### config.mk
export PLATFORM = asap7
export DESIGN_NAME = cpu_bus_master
export DESIGN_NICKNAME = d
export VERILOG_FILES = /design/src/rtl/cpu_bus_master.sv
export SDC_FILE = /design/constraint.sdc
export NUM_CORES = 1
export LEC_CHECK = 0
export BUFFER_PORTS_ARGS = -buffer_cell BUFx4_ASAP7_75t_R
export CAP_MARGIN = 30
export CORE_MARGIN = 1
export CORE_UTILIZATION = 53
export CORNER = WC
export DETAILED_ROUTE_END_ITERATION = 16
export GPL_ROUTABILITY_DRIVEN = 1
export GPL_TIMING_DRIVEN = 1
export PLACE_DENSITY = 0.78
export REMOVE_ABC_BUFFERS = 1
export SYNTH_ARGS = -nofsm -noshare
export SYNTH_HDL_FRONTEND = slang
export SYNTH_SLANG_ARGS = --single-unit
### constraint.sdc
# times in ps, capacitances in fF
create_clock -name i_clk -period 690 [get_ports i_clk]
set_clock_uncertainty 10 [all_clocks]
set_input_delay 34.5 -clock i_clk [delete_from_list [all_inputs] [get_ports i_clk]]
set_output_delay 34.5 -clock i_clk [all_outputs]
set_load 2 [all_outputs]
### src/rtl/cpu_bus_master.sv
// cpu_bus_master: splits one CORE_DW core transfer into little-endian BUS_DW bus beats,
// each driven as setup / strobe / hold. Define BUS_TIMEOUT_EN to enable the per-beat strobe timeout.
module cpu_bus_master #(
    parameter int ADDR_WIDTH     = 32,
    parameter int BUS_DW         = 8,
    parameter int CORE_DW        = 32,
    parameter int STROBE_CYCLES  = 1,
    parameter int TIMEOUT_CYCLES = 255
) (
    input  logic                  i_clk,
    input  logic                  i_rst,
    input  logic                  i_req,
    input  logic                  i_we,
    input  logic [ADDR_WIDTH-1:0] i_addr,
    input  logic [CORE_DW-1:0]    i_wdata,
    output logic                  o_busy,
    output logic                  o_ack,
    output logic                  o_err,
    output logic [CORE_DW-1:0]    o_rdata,
    output logic                  o_bus_clk,
    output logic                  o_bus_we,
    output logic [ADDR_WIDTH-1:0] o_bus_addr,
    output logic [BUS_DW-1:0]     o_bus_data,
    input  logic [BUS_DW-1:0]     i_bus_data,
    input  logic                  i_bus_data_ready
);

    localparam int NBEATS  = CORE_DW / BUS_DW;
    localparam int BEAT_W  = (NBEATS > 1) ? $clog2(NBEATS) : 1;
    localparam int CNT_MAX = (TIMEOUT_CYCLES > STROBE_CYCLES) ? TIMEOUT_CYCLES : STROBE_CYCLES;
    localparam int CNT_W   = $clog2(CNT_MAX + 1);

    localparam logic [BEAT_W-1:0] LAST_BEAT  = BEAT_W'(NBEATS - 1);
    localparam logic [CNT_W-1:0]  STROBE_LIM = CNT_W'(STROBE_CYCLES);
    localparam logic [CNT_W-1:0]  CNT_SAT    = CNT_W'(CNT_MAX);

    typedef enum logic [2:0] {
        ST_IDLE,
        ST_SETUP,
        ST_STROBE,
        ST_HOLD,
        ST_DONE
    } state_t;

    state_t              state;
    state_t              next_state;
    logic                we_q;
    logic [CORE_DW-1:0]  wdata_q;
    logic [BEAT_W-1:0]   beat;
    logic [BEAT_W-1:0]   next_beat;
    logic [CNT_W-1:0]    strobe_cnt;
    logic                abort_q;
    logic                ready_ok;
    logic                timeout_hit;

    // Ready only counts once the strobe has been high for STROBE_CYCLES cycles.
    assign ready_ok  = (strobe_cnt >= STROBE_LIM) && i_bus_data_ready;
    assign next_beat = beat + BEAT_W'(1);

`ifdef BUS_TIMEOUT_EN
    localparam logic [CNT_W-1:0] TIMEOUT_LIM = CNT_W'(TIMEOUT_CYCLES);
    // A ready honoured on the timeout cycle itself wins over the abort.
    assign timeout_hit = (strobe_cnt >= TIMEOUT_LIM) && !ready_ok;
`else
    assign timeout_hit = 1'b0;
`endif

    // NOTE: every always_comb output gets a default first so no path leaves it unassigned (no latch).
    always_comb begin
        next_state = state;
        case (state)
            ST_IDLE:   if (i_req) next_state = ST_SETUP;
            ST_SETUP:  next_state = ST_STROBE;
            ST_STROBE: if (ready_ok || timeout_hit) next_state = ST_HOLD;
            ST_HOLD:   next_state = (beat == LAST_BEAT || abort_q) ? ST_DONE : ST_SETUP;
            ST_DONE:   next_state = ST_IDLE;
            default:   next_state = ST_IDLE;
        endcase
    end

    // Control outputs decode straight from state so a synchronous reset drops them on the same edge.
    always_comb begin
        o_busy    = (state != ST_IDLE);
        o_ack     = (state == ST_DONE);
        o_bus_clk = (state == ST_STROBE);
        o_bus_we  = we_q && ((state == ST_SETUP) || (state == ST_STROBE));
`ifdef BUS_TIMEOUT_EN
        o_err     = (state == ST_DONE) && abort_q;
`else
        o_err     = 1'b0;
`endif
    end

    // NOTE: sequential state uses non-blocking assignments so every register samples pre-edge values.
    always_ff @(posedge i_clk) begin
        if (i_rst) begin
            state      <= ST_IDLE;
            we_q       <= 1'b0;
            wdata_q    <= '0;
            beat       <= '0;
            strobe_cnt <= '0;
            abort_q    <= 1'b0;
            o_bus_addr <= '0;
            o_bus_data <= '0;
            o_rdata    <= '0;
        end else begin
            state <= next_state;
            case (state)
                ST_IDLE: begin
                    if (i_req) begin
                        we_q       <= i_we;
                        wdata_q    <= i_wdata;
                        beat       <= '0;
                        abort_q    <= 1'b0;
                        o_bus_addr <= i_addr;
                        o_bus_data <= i_wdata[BUS_DW-1:0];
                        o_rdata    <= '0;
                    end
                end
                ST_SETUP: begin
                    strobe_cnt <= CNT_W'(1);
                end
                ST_STROBE: begin
                    if (ready_ok && !we_q) begin
                        o_rdata[beat*BUS_DW +: BUS_DW] <= i_bus_data;
                    end
                    if (timeout_hit) begin
                        abort_q <= 1'b1;
                    end
                    if (strobe_cnt != CNT_SAT) begin
                        strobe_cnt <= strobe_cnt + CNT_W'(1);
                    end
                end
                ST_HOLD: begin
                    // Address wraps naturally modulo 2^ADDR_WIDTH.
                    if (next_state == ST_SETUP) begin
                        beat       <= next_beat;
                        o_bus_addr <= o_bus_addr + ADDR_WIDTH'(1);
                        o_bus_data <= wdata_q[next_beat*BUS_DW +: BUS_DW];
                    end
                end
                default: ;
            endcase
        end
    end

endmodule

## After elaboration in Yosys (flattened, before gate mapping)

Cells that the tools add are included.

| word-level totals | value |
|---|---|
| input bits | 77 |
| register bits after elaboration | 118 |

| operators by class | value |
|---|---|
| magnitude comparators | 1 |
| shifts and indexed selects | 3 |
| reductions and logical operators | 14 |
| equal/unequal tests | 11 |
| multiplexer cells | 19 |
| add/subtract/negate cells | 4 |

Operators with widths:

| kind | count |
|---|---|
| 32-bit two-way mux | 4 |
| 32-bit case mux with 2 select lines | 2 |
| 5-bit negator with 34-bit output | 1 |
| 8-bit by 34-bit variable shift with 32-bit output (first input constant) | 1 |
| 8-bit by 34-bit variable part select with 32-bit output | 1 |
| 32-bit by 1-bit adder with 32-bit output (second input constant) | 1 |
| 32-bit bitwise mux | 1 |
| 8-bit case mux with 2 select lines | 2 |
| 32-bit by 6-bit variable part select with 8-bit output | 1 |
| 8-bit two-way mux | 3 |
| 3-bit case mux with 4 select lines | 1 |
| 3-bit two-way mux | 3 |
| 8-bit by 1-bit adder with 8-bit output (second input constant) | 1 |
| 8-bit by 1-bit greater-or-equal comparator with 1-bit output (second input constant) | 1 |
| 8-bit inequality test (second input constant) | 1 |
| 3-bit by 1-bit equality test with 1-bit output (second input constant) | 2 |
| 3-bit by 2-bit equality test with 1-bit output (second input constant) | 2 |
| 3-bit AND reduction | 2 |
| 2-bit nonzero test | 3 |
| 2-bit two-way mux | 2 |
| 2-bit by 1-bit inequality test with 1-bit output (second input constant) | 2 |
| 2-bit inequality test (second input constant) | 2 |
| 2-bit case mux with 2 select lines | 1 |
| 2-bit AND reduction | 2 |
| other kinds (8) | 10 |

## Longest topological paths before layout

Gate-level depths: netlist of run 1.

| depth | value |
|---|---|
| depth after elaboration | 7 |
| depth in mapped cells | 10 |
| depth with buffers taken out | 7 |

## Worst setup path after synthesis of run 1

No wires, ideal clock.

| timing | value |
|---|---|
| kind | flip-flop to flip-flop |
| from | reg o_bus_addr[0] |
| to | reg o_bus_addr[31] |
| library setup time | 7.9 ps |
| arrival time | 530.9 ps |
| required time | 672.1 ps |
| slack | 141.2 ps |
| stages on the path, launching flop included | 10 |
| cells stage by stage | DFFHQNx1 OR5x1 BUFx6f OR4x1 BUFx6f OR3x1 OR4x1 AO21x1 OA211x2 BUFx6f |

| on the way | value |
|---|---|
| cells in the longest elaborated chain, start to end | 3 |

Ends and longest elaborated chain:

| item | line | RTL |
|---|---|---|
| from (decl) | 22 | `output logic [ADDR_WIDTH-1:0] o_bus_addr,` |
| from (signal assigned) | 115 | `o_bus_addr <= i_addr;` |
| from (signal assigned) | 138 | `o_bus_addr <= o_bus_addr + ADDR_WIDTH'(1);` |
| 32-bit by 1-bit adder with 32-bit output | 138 |  |
| 32-bit two-way mux | 136 | `if (next_state == ST_SETUP) begin` |
| 32-bit case mux with 2 select lines | 108 | `case (state)` |

Every way passes these cells. The select of a mux whose other input is x is not followed.
A chain may end at the register's enable or synchronous reset.

## Worst setup path after layout of run 1

| timing | value |
|---|---|
| from | reg state[1] |
| to | reg o_bus_addr[3] |

| on the way | value |
|---|---|
| cells in the longest elaborated chain, start to end | 5 |
| elaborated cells on any way between the ends | 13 |
| classes of those cells | eq/ne (6); mux (4); reduce/logical (3) |

Ends and longest elaborated chain:

| item | line | RTL |
|---|---|---|
| from (decl) | 45 | `state_t state;` |
| from (signal assigned) | 107 | `state <= next_state;` |
| 3-bit by 2-bit equality test with 1-bit output, or another cell as far along | 71, 108 |  |
| 3-bit case mux with 4 select lines | 71 | `case (state)` |
| 3-bit by 1-bit equality test with 1-bit output | 136 |  |
| 2-bit inequality test (no source line) | - |  |
| 3-bit AND reduction (no source line) | - |  |

Several ways; a longest one is shown, not always the timed one.

==> results of run 1 <==
==> final timing paths <==
path | endpoint | slack, ps | depth (start not counted)
setup / recovery | o_bus_addr[3]$_SDFFE_PP0P_ | 99 | 8
hold / removal | o_rdata[19]$_SDFFE_PP0P_ | 4 | 4
setup reg to reg | o_bus_addr[3]$_SDFFE_PP0P_ | 99 | 8
hold reg to reg | o_rdata[26]$_SDFFE_PP0P_ | 86 | 2
==> synthesized netlist by cell type, drive strengths merged <==
master | n | area [um2]
BUF | 110 | 8.34
INV | 110 | 4.83
AO22 | 3 | 0.394
XNOR2 | 1 | 0.160
AND3 | 34 | 2.97
OR4 | 16 | 1.65
OAI22 | 1 | 0.146
AND4 | 5 | 0.510
OAI21 | 12 | 1.40
OR5 | 6 | 0.714
AOI221 | 3 | 0.612
AO221 | 4 | 0.583
OA21 | 42 | 4.29
NAND2 | 65 | 5.74
OR2 | 32 | 2.83
DFFHQN | 118 | 34.4
AND2 | 23 | 2.01
TIELO | 1 | 0.0437
OA22 | 2 | 0.292
OA211 | 63 | 7.35
OA33 | 1 | 0.146
AOI21 | 15 | 1.75
OR3 | 36 | 3.15
AO21 | 64 | 5.60
AO32 | 17 | 1.98
NOR2 | 34 | 2.97
AO33 | 1 | 0.146
==> placed cells by master (no fill, tap or decap), types with 34 or more instances in the layout <==
cell / n
BUFx2: 138
AND3x1: 34
NAND2x1: 64
BUFx4: 153
OR3x1: 36
AO21x1: 64
DFFHQNx1: 116
OA21x2: 42
NOR2x1: 34
OA211x2: 63
INVx1: 108
==> cells by family (layout without fill, tap and decap cells) <==
kind of cell           Yosys count  after routing  share of synthesized area (%)
other                            1              1                         0.0460
XOR/XNOR                         1              1                          0.169
buffers and inverters          220            426                           13.9
AND/OR/NAND/NOR                251            251                           23.7
AO/OA/AOI/OAI                  228            228                           26.0
flip-flops                     118            118                           36.2
==> timing repair <==
item / in CTS / in global routing
setup endpoints to repair: 0 / 0
hold buffers: 115 / 7
endpoints found under the hold margin: 93 / 8
==> routing by layer <==
| layer | GRT usage, % | part of all wire, % | vias up |
|---|---|---|---|
| M1 | - | - | 3115 |
| M2 | 25.6 | 35 | 4198 |
| M3 | 23.0 | 49 | 557 |
| M4 | 3.92 | 12 | 119 |
| M5 | 3.92 | 4.7 | 0 |
| M6 | 0 | 0 | 0 |
| M7 | 0 | 0 | - |
==> per-stage QoR <==
stage               worst slack, ps  hold WS (ps)
floorplan                      -224          15.8
global placement                131          82.4
detailed placement              114          82.7
CTS                             108         0.262
global route                   84.0        0.0899
finish                         99.3          4.20
==> area by class of cell <==
cell class	instances	share of cell area, %
clock buffer	28	3.81
clock inverter	2	0.122
inverter	110	4.06
multi-input combinational	480	39.6
sequential	118	28.8
tap	98	2.39
tie	1	0.0365
timing repair buffer	286	21.2
==> flip-flops by register name, indices dropped and copies added (netlist names) <==
register,cells
o_bus_addr,32
o_rdata,32
wdata_q,32
o_bus_data,8
strobe_cnt,8
state,3
beat,2
we_q,1
==> power groups by stage <==
stage	combinational [mW]	sequential (mW)	clock [mW]
after floorplan	0.0610	0.190	0
after global placement	0.0877	0.191	0
after detailed placement	0.0888	0.191	0
after CTS	0.0980	0.186	0.165
after global routing	0.104	0.187	0.170
final	0.0991	0.186	0.164
==> critical path: cells and delay by family, from the launching register on <==
kind | cells | cell delay [ps]
flip-flops | 1 | 114
AO/OA/AOI/OAI | 2 | 99
buffers and inverters | 2 | 143
AND/OR/NAND/NOR | 4 | 204
==> out/results.ini, run 1 <==
[run_status]
status = complete, no violations

[clocking]
clkSinkCount = 118
cts_tree = built
cts_resized = 0
cts-root-buf = BUFx4
clock_path_buffers = 2
postCtsSetupBuffers = 0
insertion_delay_ps = 121
path_clk_slew_ps = 21
cts_max_level = 4
numCtsBuffers = 17

[drt]
routed_wl_um = 2230
drt_first_pass_iters = 4
route.m4.wl_um = 259
wl_m2_um = 775
ant_nets = 0
route.m3.wl_um = 1090
vias_per_cell = 7.11
vias = 7989
drt_iter0_drc = 206
drcViolationCount = 0
wire_per_inst_um = 1.99

[yosys]
syn_inst = 819
synthDistinctLibCells = 36
seq_area_frac_synth_pct = 36.2
syn_area_um2 = 95.0
yosysWarnings = 1
synth.avg_cell_area_um2 = 0.116
synth_seq_cells = 118

[layout]
diodes = 0
layout.nets = 1091
final_util_pct = 67.9
regArea_um2 = 34.4
multi_input_area_um2 = 47.4
drive_gt1_share_pct = 47.6
nFillCells = 892
final_cells = 1123
area_growth_pct = 26.0
final_area_um2 = 120

[critical_path]
cp_cell_sequence = NOR2x1 -> BUFx2 -> NAND2x1 -> BUFx6f -> NOR2x1 -> AO22x1 -> AO32x1 -> AND2x2
worstPathMaxFanout = 45
max_stage_delay_ps = 114
r2r_start = state[1]$_SDFF_PP0_
crit_type = reg2reg
crit_path_start_kind = flop
cp.required_ps = 791
worstPathArrival_ps = 692
crit_start = state[1]$_SDFF_PP0_
critPathMostFrequentCell = NOR2x1
crit_path_end_kind = flop
critPathSlowestCell = DFFHQNx1

[floorplanning]
die_w_um = 15.4
dieArea_um2 = 237
coreArea_um2 = 176
start_util_pct = 53.8
row_count = 49
io_pins = 154
die_h_um = 15.4

[place]
place_congestion = 0.577
io_buffer_count = 152
place_inst = 971
dp_hpwl_um = 1520
placed_area_um2 = 106

[timing]
rsz0062_at_grt = false
tns_ps = 0
timing_hold_violations_final = 0
worst_pin_slew_ps = 246
min_period_over_period_pct = 85.6
setup_viol = 0
slew_headroom_pct = 23.2
fmax_ghz = 1.69
period_minus_slack_ps = 591
slew_viol_final = 0

[power_and_ir_drop]
finalPower_uw = 449
clkPwrFrac_pct = 36.4
p_per_area_nw_per_um2 = 3750
pwr-share-seq_pct = 41.5
p_leak_nw = 1650
switching_power_uw = 114
p_int_uw = 333
power_frac_comb_pct = 22.1
irDropWorstVdd_v = 0.00152
switching_share_pct = 25.4

[global_route]
overflow = 0
grt_pass1_vias = 7499
grt_pass1_wl_um = 3510
grt_usage_pct = 11.6
grt_max_degree = 68

[hold_path]
min_from = i_bus_data[3]
hold_class = in2reg

[flow_run]
cap_violations = 0

Power figures use the tool's default switching activity.
==> inputs of run 2 (changes only) <==
--- a/config.mk
+++ b/config.mk
@@ -7,6 +7,7 @@
 export LEC_CHECK = 0
 export BUFFER_PORTS_ARGS = -buffer_cell BUFx4_ASAP7_75t_R
 export CAP_MARGIN = 30
+export CORE_ASPECT_RATIO = 1.5
 export CORE_MARGIN = 1
 export CORE_UTILIZATION = 53
 export CORNER = WC
==> run 2 against run 1 <==
Power is 6.8% higher. Setup slack improved by 20 ps. Clock power up 18%. Sequential cell count stayed put. Critical path type unchanged. Highest routed layer unchanged.
==> out/results.ini, run 2 (same netlist as run 1, synthesis figures left out) <==
[critical_path]
cp_cell_sequence = OR5x1 -> OR4x1 -> OR3x1 -> OR4x1 -> AO21x1 -> OA211x2
worstPathArrival_ps = 672  ; -20 ps
max_stage_delay_ps = 110  ; -3 ps
rrSetupSlack_ps = 120  ; +20 ps
r2r_end = o_bus_addr[31]$_SDFFE_PP0P_
worstPathMaxFanout = 9  ; -80%
crit_path_start_kind = flop
cp.required_ps = 792  ; about the same
crit_type = reg2reg
critPathSlowestCell = OR5x1
crit_path_end_kind = flop
r2r_start = o_bus_addr[0]$_SDFFE_PP0P_
critPathMostFrequentCell = OR4x1
crit_start = o_bus_addr[0]$_SDFFE_PP0P_
rr_worst_depth = 6  ; -2

[power_and_ir_drop]
finalPower_uw = 480  ; +6.8%
irDropWorstVdd_v = 0.00237  ; +56%
power_frac_comb_pct = 20.6  ; -1.5 points
p_int_uw = 360  ; +8.1%
clkPwrFrac_pct = 40.6  ; +4.2 points
switching_share_pct = 24.5  ; -0.83 points
switching_power_uw = 118  ; +3.3%
pwr-share-seq_pct = 38.8  ; -2.7 points
p_per_area_nw_per_um2 = 3940  ; +5.1%
p_leak_nw = 1680  ; +1.8%

[clocking]
cts_max_level = 4  ; unchanged
path_clk_slew_ps = 21  ; about the same
clock_path_buffers = 2  ; unchanged
postCtsSetupBuffers = 0  ; unchanged
numCtsBuffers = 17  ; unchanged
cts_resized = 0  ; unchanged
clkSinkCount = 118  ; unchanged
insertion_delay_ps = 123  ; +2 ps
cts_tree = built
cts-root-buf = BUFx4

[timing]
setup_viol = 0  ; unchanged
worst_pin_slew_ps = 228  ; -17.8 ps
fmax_ghz = 1.75  ; +3.6%
slew_viol_final = 0  ; unchanged
rsz0062_at_grt = false
slew_headroom_pct = 28.8  ; +5.6 points
timing_hold_violations_final = 0  ; unchanged
period_minus_slack_ps = 570  ; -20.3 ps
min_period_over_period_pct = 82.7  ; -2.9 points

[place]
placed_area_um2 = 107  ; +0.71%
dp_hpwl_um = 1560  ; +2.5%
io_buffer_count = 152  ; unchanged
place_congestion = 0.544  ; -5.6%

[floorplanning]
coreArea_um2 = 176  ; -0.36%
row_count = 60  ; +22%
die_w_um = 12.9  ; -16%
io_pins = 154  ; unchanged
die_h_um = 18.4  ; +20%
start_util_pct = 54.0  ; +0.19 points
dieArea_um2 = 238  ; +0.47%

[layout]
layout_commonest_cell = BUFx4
nFillCells = 913  ; +2.4%
reg_top3 = o_bus_addr (32), o_rdata (32), wdata_q (32)
diodes = 0  ; unchanged
drive_gt1_share_pct = 47.9  ; +0.25 points
area_growth_pct = 28.1
layout_common_cells = BUFx4, BUFx2, DFFHQNx1, INVx1
final_area_um2 = 122  ; +1.6%
layout.nets = 1094  ; +0.27%

[drt]
drcViolationCount = 0  ; unchanged
route.m3.wl_um = 1210  ; +11%
ant_nets = 0  ; unchanged
vias_per_cell = 6.79  ; -4.5%
drt_first_pass_iters = 4  ; unchanged
vias = 7812  ; -2.2%
wire_per_inst_um = 1.97  ; -1.1%
route.m4.wl_um = 216  ; -17%
drt_iter0_drc = 94  ; -54%
top_layer_used = M5
routed_wl_um = 2260  ; +1.3%
wl_m2_um = 718  ; -7.4%

[hold_path]
hold_path_end = o_rdata[8]$_SDFFE_PP0P_
hold_class = in2reg
holdPathStages = 4  ; unchanged
min_from = i_bus_data[0]

[global_route]
grt_pass1_vias = 7618  ; +1.6%
grt_pass1_wl_um = 3560  ; +1.5%
grt_max_degree = 68  ; unchanged
grt_usage_pct = 11.4  ; -0.14 points
overflow = 0  ; unchanged

[run_status]
status = complete, no violations

[flow_run]
cap_violations = 0  ; unchanged

==> run 2: layer usage <==
layer	vias to the layer above	GRT usage, %
M7	-	0
M2	4074	22.4
M4	112	3.20
M1	3123	-
M6	0	0
M3	503	25.1
M5	0	4.60
==> run 2: critical path, delay by kind of cell, from the launching register on <==
kind,cells,cell delay (ps)
AO/OA/AOI/OAI,2,89
flip-flops,1,109
AND/OR/NAND/NOR,4,350
==> run 2: per-stage QoR <==
stage          setup WS [ps]  TNS [ps]  utilization, %  std cells  hold slack (ps)
6_report                 120         0            69.2       1150             4.36
5_1_grt                  108         0            69.2       1150           0.0752
4_1_cts                  123         0            68.8       1141            0.880
3_5_place_dp             131         0            60.8        994             83.1
3_3_place_gp             137         0            60.8        994             82.8
2_1_floorplan           -224     -9498               -        709             15.8
==> run 2: how the worst max path moves through the flow <==
| stage | end | slack [ps] | cells past startpoint |
|---|---|---|---|
| 2_1_floorplan | beat[1]$_SDFFE_PP0P_ | -224 | 4 |
| 5_1_grt | o_bus_addr[31]$_SDFFE_PP0P_ | 108 | 6 |
| 3_5_place_dp | o_bus_addr[31]$_SDFFE_PP0P_ | 131 | 6 |
| 4_1_cts | o_bus_addr[31]$_SDFFE_PP0P_ | 123 | 6 |
| 3_3_place_gp | o_bus_addr[31]$_SDFFE_PP0P_ | 137 | 6 |
| 6_report | o_bus_addr[31]$_SDFFE_PP0P_ | 120 | 6 |
==> run 2: layout make-up <==
type | instances | area [um2] | share of cell area [%]
multi-input combinational | 480 | 47.4 | 39.0
timing repair buffer | 289 | 25.7 | 21.1
sequential | 118 | 34.4 | 28.3
clock inverter | 3 | 0.219 | 0.180
clock buffer | 29 | 5.54 | 4.55
tie | 1 | 0.0437 | 0.0359
inverter | 110 | 4.86 | 3.99
tap | 120 | 3.50 | 2.88
==> run 2: repair_timing <==
action | CTS | global route
endpoints found under the hold margin | 94 | 11
endpoints found under the setup margin | 0 | 0
hold buffers | 115 | 9
==> run 2: power groups by stage <==
stage                     registers (mW)  clock network, mW  logic [mW]
after floorplan                    0.190                  0      0.0610
after global placement             0.191                  0      0.0876
after CTS                          0.186              0.195      0.0979
after global routing               0.187              0.200       0.103
after detailed placement           0.191                  0      0.0885
final                              0.186              0.194      0.0988
==> inputs of run 3 (changes only) <==
--- a/config.mk
+++ b/config.mk
@@ -5,6 +5,7 @@
 export SDC_FILE = /design/constraint.sdc
 export NUM_CORES = 1
 export LEC_CHECK = 0
+export ABC_AREA = 1
 export BUFFER_PORTS_ARGS = -buffer_cell BUFx4_ASAP7_75t_R
 export CAP_MARGIN = 30
 export CORE_ASPECT_RATIO = 1.5
@@ -14,7 +15,7 @@
 export DETAILED_ROUTE_END_ITERATION = 16
 export GPL_ROUTABILITY_DRIVEN = 1
 export GPL_TIMING_DRIVEN = 1
-export PLACE_DENSITY = 0.78
+export PLACE_DENSITY = 0.77
 export REMOVE_ABC_BUFFERS = 1
 export SYNTH_ARGS = -nofsm -noshare
 export SYNTH_HDL_FRONTEND = slang
==> constraint.sdc (replaced) <==
# times in ps, capacitances in fF
create_clock -name i_clk -period 540 [get_ports i_clk]
set_clock_uncertainty 10 [all_clocks]
set_input_delay 27 -clock i_clk [delete_from_list [all_inputs] [get_ports i_clk]]
set_output_delay 27 -clock i_clk [all_outputs]
set_load 2 [all_outputs]
==> run 3 against run 2 <==
Non-clock buffer count is 20 higher. Sequential share of layout area is 3.1 points lower. Setup slack worse by 78 ps. Power is 34% higher. Register-to-register slack worse by 71 ps. Critical path type is now reg2out.
==> out/results.ini, run 3 <==
[yosys]
synth_top_area_cell = DFFHQNx1
yosysWarnings = 1  ; unchanged
synth.avg_cell_area_um2 = 0.120  ; +3.1%
syn_area_um2 = 106  ; +11%
synth_top_area_share_pct = 32.6  ; -3.6 points
seq_area_frac_synth_pct = 32.6  ; -3.6 points
synth-async-reset-ratio_pct = 0  ; unchanged
synth_seq_cells = 118  ; unchanged
synth_area_leaders = DFFHQNx1, NAND2x1, OAI21x1
syn_inst = 883  ; +7.8%
yosysMostFrequentCell = INVx1
synth_ff_type = DFFHQNx1
synthDistinctLibCells = 34  ; -5.6%
synth_common_cells = INVx1, DFFHQNx1, NAND2x1, OAI21x1, BUFx2

[run_status]
status = complete, no violations

[floorplanning]
die_h_um = 19.3  ; +4.9%
die_w_um = 13.5  ; +4.6%
coreArea_um2 = 195  ; +11%
row_count = 63  ; +5.0%
start_util_pct = 54.3  ; +0.21 points
io_pins = 154  ; unchanged
dieArea_um2 = 261  ; +9.7%

[global_route]
overflow = 0  ; unchanged
grt_pass1_vias = 8230  ; +8.0%
grt_usage_pct = 11.6  ; +0.16 points
grt_pass1_wl_um = 3850  ; +8.1%
grt_max_degree = 67  ; -1.5%

[drt]
vias = 8300  ; +6.2%
ant_nets = 0  ; unchanged
drt_iter0_drc = 160  ; +70%
drt_first_pass_iters = 4  ; unchanged
vias_per_cell = 6.55  ; -3.6%
drcViolationCount = 0  ; unchanged
routed_wl_um = 2420  ; +7.1%
wire_per_inst_um = 1.91  ; -2.8%

[clocking]
numCtsBuffers = 17  ; unchanged
postCtsSetupBuffers = 0  ; unchanged
insertion_delay_ps = 124  ; about the same
clock_path_buffers = 2  ; unchanged
path_clk_slew_ps = 22  ; about the same
cts_max_level = 4  ; unchanged
cts_resized = 0  ; unchanged
cts_tree = built
cts-root-buf = BUFx4
clkSinkCount = 118  ; unchanged

[timing]
period_minus_slack_ps = 498
setup_ws_ps = 41.5  ; -78.0 ps
setup_viol = 0  ; unchanged
slew_headroom_pct = 27.4  ; -1.4 points
min_period_over_period_pct = 92.3
slew_viol_final = 0  ; unchanged
worst_pin_slew_ps = 232  ; +4.50 ps
timing_hold_violations_final = 0  ; unchanged
rsz0062_at_grt = false
tns_ps = 0  ; unchanged
fmax_ghz = 2.01

[critical_path]
cp.required_ps = 503  ; -289 ps
worstPathMaxFanout = 19  ; +10
crit_path_start_kind = flop
worstPathArrival_ps = 461  ; -211 ps
cp-endpoint = o_bus_we
rrSetupSlack_ps = 48  ; -71 ps
r2r_end = o_bus_addr[5]$_SDFFE_PP0P_
crit_path_end_kind = primary output
crit_type = reg2out
r2r_start = state[2]$_SDFF_PP0_
crit_start = state[1]$_SDFF_PP0_
rr_worst_depth = 6  ; unchanged

[layout]
area_growth_pct = 29.1
diodes = 0  ; unchanged
layout_commonest_cell = BUFx4
reg_top3 = o_bus_addr (32), o_rdata (32), wdata_q (32)
nFillCells = 1028  ; +13%
final_cells = 1268  ; +10%
multi_input_area_um2 = 59.2  ; +25%
layout_common_cells = BUFx4, BUFx2, INVx1, DFFHQNx1, NAND2x1
final_area_um2 = 136  ; +12%
layout.nets = 1206  ; +10%
final_util_pct = 70.1  ; +0.85 points
regArea_um2 = 34.4  ; about the same
drive_gt1_share_pct = 42.5  ; -5.4 points

[flow_run]
cap_violations = 0  ; unchanged

[power_and_ir_drop]
power_frac_comb_pct = 21.4  ; +0.8 points
switching_power_uw = 171  ; +45%
p_leak_nw = 1780  ; +6.1%
p_int_uw = 471  ; +31%
switching_share_pct = 26.5  ; +2.0 points
p_per_area_nw_per_um2 = 4710  ; +20%
irDropWorstVdd_v = 0.00240  ; +1.5%
pwr-share-seq_pct = 36.7  ; -2.1 points
clkPwrFrac_pct = 41.9  ; +1.3 points

[place]
dp_hpwl_um = 1700  ; +8.9%
placed_area_um2 = 120  ; +12%
place_inst = 1098  ; +10%
place_congestion = 0.538  ; -1.2%
preCtsSetupSlack_ps = 66.6  ; -64.5 ps
io_buffer_count = 152  ; unchanged

[hold_path]
hold_class = in2reg
holdPathStages = 5  ; +1

==> run 3: cell count changes in the layout (fill, tap and decap cells not counted), moves of 17 or more <==
cell     delta
OAI21x1    +52
AO32x1     -17
OR2x2      -30
AOI21x1    +46
NOR2x1     +28
NAND3x1    +39
OA211x2    -22
AO21x1     -28
OR3x1      -27
NAND2x1    +40
==> run 3: critical path: stages, from the launching register on <==
cell and delay [ps]:
DFFHQNx1 92, INVx1 28, AND3x1 46, BUFx2 75, OA21x2 57, BUFx4 38
==> run 3: power by group through the flow <==
stage	sequential [mW]	clock, mW	combinational [mW]
6_report	0.236	0.269	0.137
5_1_grt	0.237	0.277	0.144
4_1_cts	0.236	0.271	0.137
3_5_place_dp	0.243	0	0.123
3_3_place_gp	0.242	0	0.123
2_1_floorplan	0.241	0	0.0857
==> run 3: area by class of cell <==
class | instances | area share [%]
clock buffer | 27 | 4.22
clock inverter | 5 | 0.342
inverter | 125 | 4.09
multi-input combinational | 557 | 43.4
sequential | 118 | 25.2
tap | 126 | 2.69
tie | 1 | 0.0321
timing repair buffer | 309 | 20.0
==> run 3: kinds of logic (layout without fill, tap and decap cells) <==
| kind of cell | Yosys count | count (layout) | synth area share, % |
|---|---|---|---|
| AO/OA/AOI/OAI | 263 | 263 | 27.9 |
| AND/OR/NAND/NOR | 288 | 288 | 27.3 |
| XOR/XNOR | 6 | 6 | 0.911 |
| buffers and inverters | 207 | 466 | 11.3 |
| flip-flops | 118 | 118 | 32.6 |
| other | 1 | 1 | 0.0414 |
==> run 3: layer usage <==
metal / wire [um] / share of wire [%] / vias up / global-route usage (%)
M1: - / - / 3344 / -
M2: 800 / 33 / 4411 / 22.0
M3: 1350 / 56 / 436 / 27.2
M4: 177 / 7.3 / 109 / 2.99
M5: 93 / 3.8 / 0 / 3.39
M6: 0 / 0 / 0 / 0
M7: 0 / 0 / - / 0
==> run 3: worst min path at each step <==
stage                                         from                     endpoint  slack, ps
after floorplan                              i_rst  o_bus_addr[10]$_SDFFE_PP0P_          8
after global placement    o_rdata[24]$_SDFFE_PP0P_     o_rdata[24]$_SDFFE_PP0P_         67
after detailed placement  o_rdata[24]$_SDFFE_PP0P_     o_rdata[24]$_SDFFE_PP0P_         67
after CTS                               i_addr[14]  o_bus_addr[14]$_SDFFE_PP0P_        0.3
after global routing                    i_addr[23]  o_bus_addr[23]$_SDFFE_PP0P_        0.2
final                                   i_addr[26]  o_bus_addr[26]$_SDFFE_PP0P_          4
==> run 3: repair_timing <==
item / in CTS / in global routing
setup endpoints to repair: 0 / 0
hold buffers: 134 / 4
hold endpoints to repair: 104 / 4
==> run 3: per-stage QoR <==
| step | hold WS, ps | power (mW) |
|---|---|---|
| 3_3_place_gp | 66.5 | 0.365 |
| 2_1_floorplan | 8.32 | 0.327 |
| 6_report | 3.66 | 0.643 |
| 5_1_grt | 0.195 | 0.658 |
| 3_5_place_dp | 66.9 | 0.366 |
| 4_1_cts | 0.304 | 0.644 |
